$ cat src/rtl/ov7725_flash_reader.sv
// ov7725_flash_reader: reads a stored grey-scale frame back from SPI NOR
// flash with READ 0x03 bursts and streams it row-major with SOF/EOL.
module ov7725_flash_reader #(
  parameter int          IMG_W     = 640,
  parameter int          IMG_H     = 480,
  parameter logic [23:0] BASE_ADDR = 24'h0,
  parameter int          BURST     = 64,
  parameter int          CS_GAP    = 4,
  parameter int          FIFO_D    = 4
) (
  input  logic       clk24M,
  input  logic       rst_n,
  input  logic       start,
  output logic       sck,
  output logic       cs,
  output logic       mosi,
  input  logic       miso,
  output logic [7:0] pix_data,
  output logic       pix_valid,
  input  logic       pix_ready,
  output logic       pix_sof,
  output logic       pix_eol,
  output logic       busy,
  output logic       frame_done
);

  localparam int          AW       = (FIFO_D > 1) ? $clog2(FIFO_D) : 1;
  localparam logic [23:0] FRAME    = 24'(IMG_W * IMG_H);
  localparam logic [23:0] BURST_N  = 24'(BURST);
  localparam logic [7:0]  GAP_LAST = 8'(CS_GAP - 1);
  localparam logic [9:0]  COL_LAST = 10'(IMG_W - 1);
  localparam logic [9:0]  ROW_LAST = 10'(IMG_H - 1);
  localparam logic [AW:0] DEPTH    = FIFO_D[AW:0];
  localparam logic [AW:0] CNT1     = 1;
  localparam logic [AW-1:0] PTR1   = 1;

  typedef enum logic [2:0] {
    IDLE, CS_SETUP, CMD, ADDR, DATA, CS_HIGH, DRAIN
  } state_t;

  state_t      state;
  logic        start_q;
  logic        start_d;
  logic [23:0] addr;
  logic [23:0] remaining;
  logic [23:0] burst_n;
  logic [23:0] burst_left;
  logic [30:0] sh;
  logic [4:0]  bitcnt;
  logic [6:0]  rx;
  logic        push_pend;
  logic [7:0]  push_byte;
  logic [7:0]  gap;

  logic [7:0]    mem [FIFO_D];
  logic [AW-1:0] wr_ptr;
  logic [AW-1:0] rd_ptr;
  logic [AW:0]   count;
  logic [9:0]    col;
  logic [9:0]    row;

  logic          start_rise;
  logic          pop;
  logic [AW+1:0] occ;
  logic          byte_ok;

  assign start_rise = start_q & ~start_d;
  assign pix_valid  = (count != '0);
  assign pop        = pix_valid & pix_ready;
  assign pix_data   = mem[rd_ptr];
  assign pix_sof    = pix_valid & (col == 10'd0) & (row == 10'd0);
  assign pix_eol    = pix_valid & (col == COL_LAST);
  // a byte waiting to be pushed still occupies a FIFO slot
  assign occ     = {1'b0, count} + {{(AW+1){1'b0}}, push_pend};
  assign byte_ok = occ < {1'b0, DEPTH};

  always_ff @(posedge clk24M or negedge rst_n) begin
    if (!rst_n) begin
      state      <= IDLE;
      sck        <= 1'b0;
      cs         <= 1'b1;
      mosi       <= 1'b0;
      busy       <= 1'b0;
      frame_done <= 1'b0;
      start_q    <= 1'b0;
      start_d    <= 1'b0;
      addr       <= '0;
      remaining  <= '0;
      burst_n    <= '0;
      burst_left <= '0;
      sh         <= '0;
      bitcnt     <= '0;
      rx         <= '0;
      push_pend  <= 1'b0;
      push_byte  <= '0;
      gap        <= '0;
    end else begin
      start_q    <= start;
      start_d    <= start_q;
      frame_done <= 1'b0;
      push_pend  <= 1'b0;
      unique case (state)
        IDLE: begin
          if (start_rise) begin
            addr      <= BASE_ADDR;
            remaining <= FRAME;
            busy      <= 1'b1;
            cs        <= 1'b0;
            state     <= CS_SETUP;
          end
        end
        CS_SETUP: begin
          // command bit 7 (0) goes out directly; the rest queues in sh
          sh      <= {7'h03, addr};
          mosi    <= 1'b0;
          sck     <= 1'b0;
          bitcnt  <= '0;
          burst_n <= (remaining > BURST_N) ? BURST_N : remaining;
          burst_left <= (remaining > BURST_N) ? BURST_N : remaining;
          state   <= CMD;
        end
        CMD, ADDR: begin
          if (!sck) begin
            sck <= 1'b1;
          end else begin
            sck    <= 1'b0;
            mosi   <= sh[30];
            sh     <= {sh[29:0], 1'b0};
            bitcnt <= bitcnt + 5'd1;
            if (state == CMD && bitcnt == 5'd7) begin
              bitcnt <= '0;
              state  <= ADDR;
            end else if (state == ADDR && bitcnt == 5'd23) begin
              bitcnt <= '0;
              mosi   <= 1'b0;
              state  <= DATA;
            end
          end
        end
        DATA: begin
          if (!sck) begin
            if (bitcnt != 5'd0 || byte_ok) sck <= 1'b1;
          end else begin
            sck    <= 1'b0;
            rx     <= {rx[5:0], miso};
            bitcnt <= bitcnt + 5'd1;
            if (bitcnt == 5'd7) begin
              bitcnt     <= '0;
              push_pend  <= 1'b1;
              push_byte  <= {rx, miso};
              burst_left <= burst_left - 24'd1;
              if (burst_left == 24'd1) begin
                cs        <= 1'b1;
                gap       <= '0;
                addr      <= addr + burst_n;
                remaining <= remaining - burst_n;
                state     <= CS_HIGH;
              end
            end
          end
        end
        CS_HIGH: begin
          if (gap == GAP_LAST) begin
            if (remaining != 24'd0) begin
              cs    <= 1'b0;
              state <= CS_SETUP;
            end else begin
              state <= DRAIN;
            end
          end else begin
            gap <= gap + 8'd1;
          end
        end
        DRAIN: begin
          if (count == '0 && !push_pend) begin
            frame_done <= 1'b1;
            busy       <= 1'b0;
            state      <= IDLE;
          end
        end
        default: state <= IDLE;
      endcase
    end
  end

  always_ff @(posedge clk24M) begin
    if (push_pend) mem[wr_ptr] <= push_byte;
  end

  always_ff @(posedge clk24M or negedge rst_n) begin
    if (!rst_n) begin
      wr_ptr <= '0;
      rd_ptr <= '0;
      count  <= '0;
      col    <= '0;
      row    <= '0;
    end else begin
      if (push_pend) wr_ptr <= wr_ptr + PTR1;
      if (pop) rd_ptr <= rd_ptr + PTR1;
      if (push_pend && !pop) count <= count + CNT1;
      else if (!push_pend && pop) count <= count - CNT1;
      if (pop) begin
        if (col == COL_LAST) begin
          col <= '0;
          row <= (row == ROW_LAST) ? 10'd0 : row + 10'd1;
        end else begin
          col <= col + 10'd1;
        end
      end
    end
  end

endmodule
$ cat config.mk
export PLATFORM = asap7
export DESIGN_NAME = ov7725_flash_reader
export DESIGN_NICKNAME = d
export VERILOG_FILES = /design/src/rtl/ov7725_flash_reader.sv
export SDC_FILE = /design/constraint.sdc
export NUM_CORES = 1
export LEC_CHECK = 0
export BUFFER_PORTS_ARGS = -buffer_cell BUFx2_ASAP7_75t_R
export CAP_MARGIN = 40
export CORE_MARGIN = 0.75
export CORE_UTILIZATION = 30
export CORNER = BC
export CTS_CLUSTER_SIZE = 25
export DETAILED_ROUTE_END_ITERATION = 6
export MAX_ROUTING_LAYER = M5
export PLACE_DENSITY_LB_ADDON = 0.1
export SYNTH_ARGS = -nofsm -noshare
export SYNTH_HDL_FRONTEND = slang
export SYNTH_SLANG_ARGS = --single-unit
export TNS_END_PERCENT = 5
$ cat constraint.sdc
# times in ps, capacitances in fF
create_clock -name clk24M -period 320 [get_ports clk24M]
set_input_delay 32 -clock clk24M [delete_from_list [all_inputs] [get_ports clk24M]]
set_output_delay 32 -clock clk24M [all_outputs]
set_load 0.5 [all_outputs]
==> metrics.md, run 1 <==
| Metric | Value |
|---|---|
| FMAX | `3450 MHz` |
| Non-Filler Instances | `1540` |
| Synthesized instance count | `1174` |
| Reg-to-Reg Start | `bitcnt[0]` |
| Final setup viols | `0` |
| Hold Path Class | `input pin to asynchronous set/reset pin` |
| Diodes inserted | `0` |
| Synth top area share | `0.393` |
| Setup TNS | `0 ps` |
| Power share of the clock group | `0.226` |
| Power Density | `20300 nW/um^2` |
| Required time worst endpoint | `288 ps` |
| Fin Clk Skew | `6.21 ps` |
| Seq/Total Area, Yosys | `0.448` |
| Clock Sinks | `208` |
| GR M2 Demand/Resource | `0.161` |
| Power consumption | `3.82 mW` |
| Synth area leaders | `DFFASRHQNx1 (39%), DFFHQNx1 (5.5%), AO21x1 (4.5%)` |
| Placed Cells incl. Taps | `1503` |
| Dpl ws | `40.3 ps` |
| Max-cap violations | `0` |
| Critical Path End | `pix_sof` |
| Final hold vios | `0` |
| I/O Pins | `21` |
| Tmin final | `290 ps` |
| Psw | `1.44 mW` |
| Vias per cell | `7.13` |
| Remaining antenna violation count | `0` |
| Via Count | `10978` |
| Share of the core filled with cells | `0.337` |
| Final worst slack | `30.0 ps` |
| DR pass1 iterations | `4` |
| GRT busiest layer | `M2` |
| Most frequent cell after synthesis | `DFFASRHQNx1` |
| GP Congestion | `0.566` |
| GRT M4 Usage | `0.0121` |
| Status | `finished, final reports clean` |
| Pins Over Slew Limit | `0` |
| Worst-case vdd ir drop | `4.46 mV` |
| GRT overflow | `0` |
| Crit-path max FO | `7` |
| Die extent in x | `25.3 um` |
| Pin count of the biggest net entering global routing | `63` |
| Post-CTS resize count | `0` |
| Tcrit/Tclk final | `0.906` |
| Area growth syn-to-layout | `10.7%` |
| Largest area contributor in the netlist | `DFFASRHQNx1` |
| CTS HTree Levels | `1` |
| Core box area | `558 sq um` |
| Leakage | `102 nW` |
| Skew-Pair Late Insertion Delay | `65 ps` |
| Nets@finish | `1364` |
| Int Power | `2.38 mW` |
| IO Port Bufs | `20` |
| Vias in the first global route | `9971` |
| Design area | `188 sq um` |
| Gate power share | `0.423` |
| First-pass GRT wire length | `5380 um` |
| Multi-input gate area | `83.4 sq um` |
| Fill cells | `2651` |
| Most common flop cell mapped by yosys | `DFFASRHQNx1` |
| R2r endpoint | `remaining[7]` |
| Share of cells above drive strength 1 | `0.281` |
| Sequential share of power | `0.351` |
| Yosys warning count | `1` |
| FP Rows | `87` |
| Total CTS buffers | `15` |
| Root buf cell | `BUFx8` |
| Die area | `640 sq um` |
| Placed inst area | `181 sq um` |
| Asr flop ratio synth | `0.846` |
| Setup crit end kind | `output port` |
| Setup Crit Path Kind | `flop to output port` |
| Clock-pin slew on the worst setup and hold paths | `13 ps` |
| Synthesized area | `170 sq um` |
| Hold_ws | `5.62 ps` |
| Synth Register Bits | `208` |
| Gr usage total | `0.0837` |
| Commonest cells in the netlist | `DFFASRHQNx1 (176), INVx1 (99), AO21x1 (88), AND2x2 (83), NAND2x1 (79)` |
| Post-Syn Area per Cell | `0.145 sq um` |
| Crit path from | `row[7]` |
| CP arrival | `258 ps` |
| DRC | `0` |
| Detailed placement HPWL | `2390 um` |
| Worst-margin pin slew | `122 ps` |
| Yosys cell types | `46` |
| Sw frac | `0.377` |
| Die height | `25.3 um` |
| R2R cell count | `6` |
| FF+latch area | `76.0 sq um` |
| R2R Setup Slk | `33 ps` |
| Drt total wl | `3420 um` |
| Unrepaired setup endpoints after global routing | `no` |
| Startpoint Class | `flop` |
| Starting DRC count in detailed routing | `304` |
| Clock tree buffer depth | `3` |
| Initial Utilization | `0.304` |
| Max transition margin | `0.617` |
| CTS tree | `done` |
| DR WL/cell | `2.22 um` |
| GR Util M3 | `0.130` |
per-layer routing:
layer	wire [um]	share of wire
M7	0	0
M2	1570	0.46
M5	55	0.016
M3	1660	0.49
M4	130	0.038
M6	0	0
worst max-delay path, stage by stage (launching register included):
cell	delay [ps]
DFFASRHQNx1	59
AND4x1	26
AND5x1	30
AND5x1	31
AND5x1	31
BUFx2	14
power groups by stage:
| stage | Combinational (mW) | Sequential (mW) | Clock, mW |
|---|---|---|---|
| 5_1_grt | 1.70 | 1.36 | 0.915 |
| 3_3_place_gp | 1.62 | 1.36 | 0 |
| 4_1_cts | 1.63 | 1.34 | 0.883 |
| 3_5_place_dp | 1.62 | 1.36 | 0 |
| 2_1_floorplan | 1.51 | 1.28 | 0 |
| 6_report | 1.62 | 1.34 | 0.861 |
repair_timing:
item / in CTS / in global routing
endpoints found under the hold margin: 33 / 0
hold buffers: 11 / 0
setup buffers: 0 / 0
setup endpoints to repair: 0 / 0
cell type report:
cell class	count	share of cell area
Multi-Input combinational cell	792	0.444
Sequential cell	208	0.405
Tie cell	176	0.0410
Clock buffer	23	0.0292
Timing Repair Buffer	62	0.0272
Tap cell	174	0.0270
Inverter	102	0.0240
Clock inverter	3	0.00295
placed cells by master, fill, tap and decap left out, types with 28 or more instances in the layout:
cell type	n
AND2x2	83
AND3x1	69
AND4x1	35
AO21x1	88
AOI21x1	44
BUFx2	34
BUFx3	29
DFFASRHQNx1	176
DFFHQNx1	32
INVx1	99
NAND2x1	79
NOR2x1	35
OA211x2	40
OA21x2	61
OAI21x1	42
OR3x1	46
TIEHIx1	176
XNOR2x2	42
XOR2x2	28
logic make-up (layout without fill, tap and decap cells):
kind of cell | after synthesis | after routing | share of synthesized area
flops | 208 | 208 | 0.448
simple gates | 409 | 409 | 0.224
buf+inv | 173 | 190 | 0.0604
xor+xnor | 71 | 71 | 0.0671
other cells | 1 | 176 | 0.000258
fa+ha+maj | 13 | 13 | 0.0109
compound gates | 299 | 299 | 0.190
flip-flops by register name, summed over array words and instances, names as in the netlist, 10 cells and up:
register    cells
sh             31
col            10
mem            32
remaining      24
addr           24
burst_left     24
row            10
worst min-delay path by stage:
stage / to / cells after the start
after global placement: start_q / 1
after global routing: cs / 4
final: cs / 4
after detailed placement: start_q / 1
after CTS: cs / 4
after floorplan: cs / 0
Note: power is estimated with default switching activity, not from simulation.
==> run 2, diff against run 1 <==
Settings changed: CORE_UTILIZATION 30 to 25.
Clock period 320 ps to 275 ps, I/O delays scaled along.
==> metrics.md, run 2 (synthesized netlist as in run 1, its figures left out) <==
| Metric | Value |
|---|---|
| Most frequent cells in the layout | `DFFASRHQNx1 (176), TIEHIx1 (176), INVx1 (98)` |
| M3 wire length | `1760 um (+6.0%)` |
| Setup crit end kind | `output port` |
| Vias in the first global route | `10383 (+4.1%)` |
| Worst-case vdd ir drop | `7.14 mV (+60%)` |
| Worst-margin pin slew | `121 ps (-1.03 ps)` |
| Die height | `27.6 um (+9.0%)` |
| I/O Pins | `21 (unchanged)` |
| Vias per cell | `6.77 (-5.0%)` |
| Diodes inserted | `0 (unchanged)` |
| Biggest regs | `mem: 32 flops, sh: 31 flops` |
| First-pass GRT wire length | `5740 um (+6.8%)` |
| Dpl ws | `10.7 ps (-29.6 ps)` |
| CP bufs+invs | `1 (unchanged)` |
| Failing checks | `setup timing` |
| Startpoint Class | `flop` |
| CP arrival | `251 ps (-7 ps)` |
| R2R cell count | `7 (+1)` |
| Starting DRC count in detailed routing | `215 (-29%)` |
| Die extent in x | `27.6 um (+9.0%)` |
| Sequential share of power | `0.332 (-0.019)` |
| Status | `finished with violations` |
| R2R Setup Slk | `8 ps (-26 ps)` |
| Nets@finish | `1418 (+4.0%)` |
| Clock Sinks | `208 (unchanged)` |
| GRT overflow | `0 (unchanged)` |
| GP Congestion | `0.577 (+1.9%)` |
| FMAX | `3600 MHz` |
| Die area | `760 sq um (+19%)` |
| Via Count | `11249 (+2.5%)` |
| Fin Clk Skew | `7.98 ps (+1.77 ps)` |
| DR WL/cell | `2.21 um (-0.23%)` |
| Clock tree buffer depth | `3 (unchanged)` |
| Fill cells | `3147 (+19%)` |
| Final worst slack | `-3.14 ps (-33.1 ps)` |
| DRT M2 WL | `1720 um (+9.8%)` |
| FP Rows | `96 (+10%)` |
| Tcrit/Tclk final | `1.01` |
| Int Power | `2.82 mW (+19%)` |
| Unrepaired setup endpoints after global routing | `yes` |
| Required time worst endpoint | `248 ps (-40 ps)` |
| Skew-Pair Late Insertion Delay | `66 ps (about the same)` |
| Total CTS buffers | `15 (unchanged)` |
| Initial Utilization | `0.252 (-0.0525)` |
| DRC | `0 (unchanged)` |
| Hold Path Class | `input pin to asynchronous set/reset pin` |
| Pins Over Slew Limit | `0 (unchanged)` |
| Setup Crit Path Kind | `flop to output port` |
| Critical Path Slowest Stage Cell | `DFFASRHQNx1` |
| DR pass1 iterations | `4 (unchanged)` |
| Share of the core filled with cells | `0.288 (-0.0487)` |
| Sw frac | `0.377 (+0.000403)` |
| Max-cap violations | `0 (unchanged)` |
| CTS tree | `done` |
| Design area | `194 sq um (+3.4%)` |
| Psw | `1.71 mW (+19%)` |
| Crit-path max FO | `7 (unchanged)` |
| Drt total wl | `3680 um (+7.6%)` |
| Remaining antenna violation count | `0 (unchanged)` |
| Placed inst area | `187 sq um (+3.5%)` |
| Power Density | `23300 nW/um^2 (+15%)` |
| Worst path top cell family by delay | `simple AND/OR/NAND/NOR gates` |
| Share of cells above drive strength 1 | `0.309 (+0.0280)` |
| Max reg flops | `32 (unchanged)` |
| Core box area | `675 sq um (+21%)` |
| Clock-pin slew on the worst setup and hold paths | `11 ps (about the same)` |
| Leakage | `108 nW (+5.8%)` |
| Tmin final | `278 ps` |
| Pin count of the biggest net entering global routing | `44 (-30%)` |
| Reg-to-Reg Start | `burst_left[12]` |
| Final setup viols | `1 (+1)` |
| Most Frequent Cell on Critical Path | `AND5x1` |
| Gate power share | `0.452 (+0.029)` |
| Detailed placement HPWL | `2580 um (+7.8%)` |
| Gr usage total | `0.0757 (-0.00794)` |
| Area growth syn-to-layout | `14.4%` |
| IO Port Bufs | `20 (unchanged)` |
| Slowest stage delay, CP | `59 ps (about the same)` |
| CP Depth | `5 (unchanged)` |
| Final hold vios | `0 (unchanged)` |
| CP cell instances | `AND4x1, AND5x1, AND5x1, AND5x1, BUFx3` |
| M4 wire length | `139 um (+6.9%)` |
| Power share of the clock group | `0.216 (-0.010)` |
| Root buf cell | `BUFx8` |
| Max transition margin | `0.621 (+0.00322)` |
| CTS HTree Levels | `1 (unchanged)` |
| R2r endpoint | `addr[11]` |
| Largest Register | `mem` |
-- run 2: worst min-delay path, delay by kind of cell --
kind	cells	cell delay, ps
buffers and inverters	3	57
-- run 2: final cells by class --
type,instances,area [sq um],area share
clock buffers,22,5.25,0.0270
flip-flops and latches,208,76.0,0.391
clock inverters,4,0.394,0.00203
well taps,241,7.03,0.0362
inverters,102,4.52,0.0233
repair buffers,116,9.90,0.0510
tie cells,176,7.70,0.0396
multi-input cells,792,83.4,0.429
-- run 2: stage by stage --
step / setup TNS, ps / power (mW) / hold slack [ps] / cells
2_1_floorplan: 0 / 3.24 / 1.71 / 1349
3_3_place_gp: 0 / 3.59 / 28.7 / 1620
3_5_place_dp: 0 / 3.58 / 28.7 / 1620
4_1_cts: -10.6 / 4.58 / 1.14 / 1659
5_1_grt: -12.0 / 4.73 / 2.53 / 1661
6_report: -3.14 / 4.53 / 3.50 / 1661
-- run 2: worst max path at each step --
stage	start	endpoint	slack, ps
after floorplan	burst_n[1]	addr[16]	8
after global placement	burst_n[0]	addr[16]	12
after detailed placement	burst_n[0]	addr[16]	11
after CTS	row[0]	pix_sof	-11
after global routing	row[0]	pix_sof	-12
final	row[7]	pix_sof	-3
-- run 2: power groups by stage --
stage	clock network [mW]	registers, mW	logic [mW]
floorplan	0	1.49	1.75
global placement	0	1.53	2.05
CTS	1.01	1.51	2.06
finish	0.979	1.50	2.05
detailed placement	0	1.53	2.05
global route	1.04	1.53	2.16
-- run 2: timing repair --
action	4_1_cts	5_1_grt
setup buffers	1	2
setup endpoints to repair	9	1
hold endpoints to repair	52	0
pin swaps	3	0
gates resized for setup	2	0
cloned	0	0
hold buffers	12	0
-- run 2: per-layer routing --
| layer | global-route usage | vias to the layer above | share of wire |
|---|---|---|---|
| M1 | - | 4320 | - |
| M5 | 0.00742 | 0 | 0.014 |
| M6 | - | 0 | 0 |
| M2 | 0.150 | 6634 | 0.47 |
| M3 | 0.115 | 263 | 0.48 |
| M7 | - | - | 0 |
| M4 | 0.0107 | 32 | 0.038 |
==> run 3, diff against run 2 <==
--- a/config.mk
+++ b/config.mk
@@ -7,2 +7,3 @@
 export LEC_CHECK = 0
+export ABC_AREA = 1
 export BUFFER_PORTS_ARGS = -buffer_cell BUFx2_ASAP7_75t_R
@@ -14,2 +15,3 @@
 export DETAILED_ROUTE_END_ITERATION = 6
+export GPL_TIMING_DRIVEN = 0
 export MAX_ROUTING_LAYER = M5
==> constraint.sdc (replaced) <==
# times in ps, capacitances in fF
create_clock -name clk24M -period 275 [get_ports clk24M]
set_input_delay 82.5 -clock clk24M [delete_from_list [all_inputs] [get_ports clk24M]]
set_output_delay 82.5 -clock clk24M [all_outputs]
set_load 0.5 [all_outputs]
==> metrics.md, run 3 <==
| Metric | Value |
|---|---|
| Fin Clk Skew | `7.42 ps (-0.558 ps)` |
| Synth area leaders | `DFFASRHQNx1 (36%), AO21x1 (7.4%), NAND2x1 (7.3%)` |
| Crit-path max FO | `5 (-2)` |
| Most frequent cells in the layout | `DFFASRHQNx1 (176), TIEHIx1 (176), INVx1 (174)` |
| Worst-case vdd ir drop | `11.7 mV (+64%)` |
| Clock Sinks | `208 (unchanged)` |
| Clock tree buffer depth | `3 (unchanged)` |
| Most frequent cell after synthesis | `INVx1` |
| Total CTS buffers | `15 (unchanged)` |
| Vias per cell | `6.43 (-5.0%)` |
| Max-cap violations | `0 (unchanged)` |
| Detailed placement HPWL | `3060 um (+19%)` |
| GP Congestion | `0.578 (+0.31%)` |
| Yosys warning count | `1 (unchanged)` |
| Slowest stage delay, CP | `53 ps (-6 ps)` |
| Drt total wl | `4130 um (+12%)` |
| Vias in the first global route | `11313 (+9.0%)` |
| Commonest cells in the netlist | `INVx1 (183), DFFASRHQNx1 (176), AO21x1 (157), NAND2x1 (156), NOR2x1 (139)` |
| CTS Hold Bufs | `0 (-12)` |
| DR WL/cell | `2.19 um (-0.87%)` |
| Synthesized area | `186 sq um (+9.6%)` |
| Die area | `829 sq um (+9.1%)` |
| Tcrit/Tclk final | `1.07 (+0.0617)` |
| Final hold vios | `0 (unchanged)` |
| Diodes inserted | `0 (unchanged)` |
| Setup Crit Path Kind | `flop to output port` |
| Pin count of the biggest net entering global routing | `62 (+41%)` |
| Die extent in x | `28.8 um (+4.4%)` |
| Leakage | `113 nW (+5.0%)` |
| CP cell instances | `BUFx3, BUFx6f, AO21x1, AO21x1, NAND2x1, BUFx3` |
| Worst-margin pin slew | `153 ps (+31.9 ps)` |
| Seq/Total Area, Yosys | `0.409 (-0.0394)` |
| First-pass GRT wire length | `6370 um (+11%)` |
| Gr usage total | `0.0780 (+0.00226)` |
| Fill cells | `3535 (+12%)` |
| Remaining antenna violation count | `0 (unchanged)` |
| Status | `finished with violations` |
| Die height | `28.8 um (+4.4%)` |
| Initial Utilization | `0.253 (+0.00115)` |
| Root buf cell | `BUFx8` |
| IO Port Bufs | `20 (unchanged)` |
| Power Density | `28400 nW/um^2 (+22%)` |
| I/O Pins | `21 (unchanged)` |
| Core box area | `736 sq um (+9.1%)` |
| GRT overflow | `0 (unchanged)` |
| Synth top area share | `0.358 (-0.0345)` |
| FP Rows | `100 (+4.2%)` |
| Max reg flops | `32 (unchanged)` |
| DRT M2 WL | `1900 um (+11%)` |
| Nets@finish | `1631 (+15%)` |
| Starting DRC count in detailed routing | `208 (-3.3%)` |
| Tmin final | `295 ps (+17.0 ps)` |
| Power consumption | `6.00 mW (+32%)` |
| Failing checks | `setup timing` |
| Setup crit end kind | `output port` |
| CTS HTree Levels | `1 (unchanged)` |
| Non-Filler Instances | `1883 (+13%)` |
| Hold Path Class | `input pin to flop` |
| Area growth syn-to-layout | `13.7%` |
| DR pass1 iterations | `3 (-1)` |
| Via Count | `12115 (+7.7%)` |
| Synthesized instance count | `1402 (+19%)` |
| M4 wire length | `96 um (-31%)` |
| Largest Register | `mem` |
| Startpoint Class | `flop` |
| CP arrival | `213 ps (-38 ps)` |
| M3 wire length | `2070 um (+17%)` |
| Largest area contributor in the netlist | `DFFASRHQNx1` |
| Post-Syn Area per Cell | `0.133 sq um (-8.2%)` |
| Clock-pin slew on the worst setup and hold paths | `14 ps (+3 ps)` |
| Pins Over Slew Limit | `0 (unchanged)` |
| Biggest regs | `mem: 32 flops, sh: 31 flops` |
| Unrepaired setup endpoints after global routing | `yes` |
| Synth Register Bits | `208 (unchanged)` |
| Most common flop cell mapped by yosys | `DFFASRHQNx1` |
| Required time worst endpoint | `193 ps (-55 ps)` |
| Yosys cell types | `37 (-20%)` |
| Asr flop ratio synth | `0.846 (unchanged)` |
| Max transition margin | `0.521 (-0.0996)` |
| Critical Path Slowest Stage Cell | `DFFASRHQNx1` |
| Final worst slack | `-20.1 ps (-17.0 ps)` |
| DRC | `0 (unchanged)` |
| Skew-Pair Late Insertion Delay | `66 ps (about the same)` |
| FMAX | `3390 MHz (-5.8%)` |
| Share of cells above drive strength 1 | `0.206 (-0.103)` |
| Placed Cells incl. Taps | `1850 (+14%)` |
| CTS tree | `done` |
| Final setup viols | `10 (+9)` |
run 3: path summary, 6_finish.rpt:
kind | from | slack [ps] | cells after the start | to
worst max-delay path | rd_ptr[1] | -20 | 6 | pix_data[5]
worst min-delay path | start | 16 | 1 | start_q
worst max register to register | state[0] | 0.04 | 9 | burst_left[21]
worst min register to register | start_q | 34 | 1 | start_d
max in group asynchronous | rst_n | 95 | 3 | cs
min in group asynchronous | rst_n | 31 | 1 | remaining[22]
run 3: timing repair:
action | 4_1_cts | 5_1_grt
gates cloned | 1 | 0
setup endpoints to repair | 62 | 61
resized for setup | 31 | 19
setup buffers | 7 | 0
pin swaps | 6 | 1
run 3: metrics by stage:
step,TNS (ps),cell area [sq um],util,hold slack [ps],setup slack (ps)
final,-139,212,0.287,15.6,-20.1
after global routing,-284,212,0.287,12.4,-29.1
after CTS,-200,211,0.287,12.1,-25.5
after detailed placement,-576,203,0.276,34.0,-17.4
after global placement,-10387,203,0.275,34.0,-174
after floorplan,0,194,-,32.5,25.1
run 3: kinds of logic (layout without fill, tap and decap cells):
logic type	after synthesis	count (layout)	synth area share
and+or+nand+nor	484	484	0.241
buffers and inverters	242	297	0.0659
other	1	176	0.000235
DFF	208	208	0.409
AOI/OAI and AO/OA	401	401	0.227
adders and majority gates	4	4	0.00360
xor gates and xnor gates	62	62	0.0535
run 3: layer usage:
| layer | vias to the layer above | track usage | part of all wire |
|---|---|---|---|
| M3 | 165 | 0.124 | 0.50 |
| M2 | 7087 | 0.151 | 0.46 |
| M6 | 0 | - | 0 |
| M1 | 4824 | - | - |
| M4 | 39 | 0.00808 | 0.023 |
| M7 | - | - | 0 |
| M5 | 0 | 0.00761 | 0.016 |
run 3: power by group:
group	internal (mW)	switching (mW)	leakage, nW
clock network	0.573	0.470	5.91
logic	1.40	1.95	84.4
registers	1.34	0.268	22.7
run 3: final cells by class:
cell class,count,area [sq um],share of cell area
multi-input cells,951,98.2,0.464
flip-flops and latches,208,76.0,0.359
inverters,189,8.53,0.0403
tie cells,176,7.70,0.0364
well taps,251,7.32,0.0346
clock buffers,20,5.45,0.0258
plain buffers,53,4.62,0.0218
repair buffers,30,2.95,0.0139
clock inverters,5,0.773,0.00365
run 3: critical path, delay by kind of cell (launching register included):
| family | cells | cell delay [ps] |
|---|---|---|
| buffers and inverters | 3 | 49 |
| and+or+nand+nor | 1 | 8 |
| DFF | 1 | 53 |
| AOI/OAI and AO/OA | 2 | 33 |
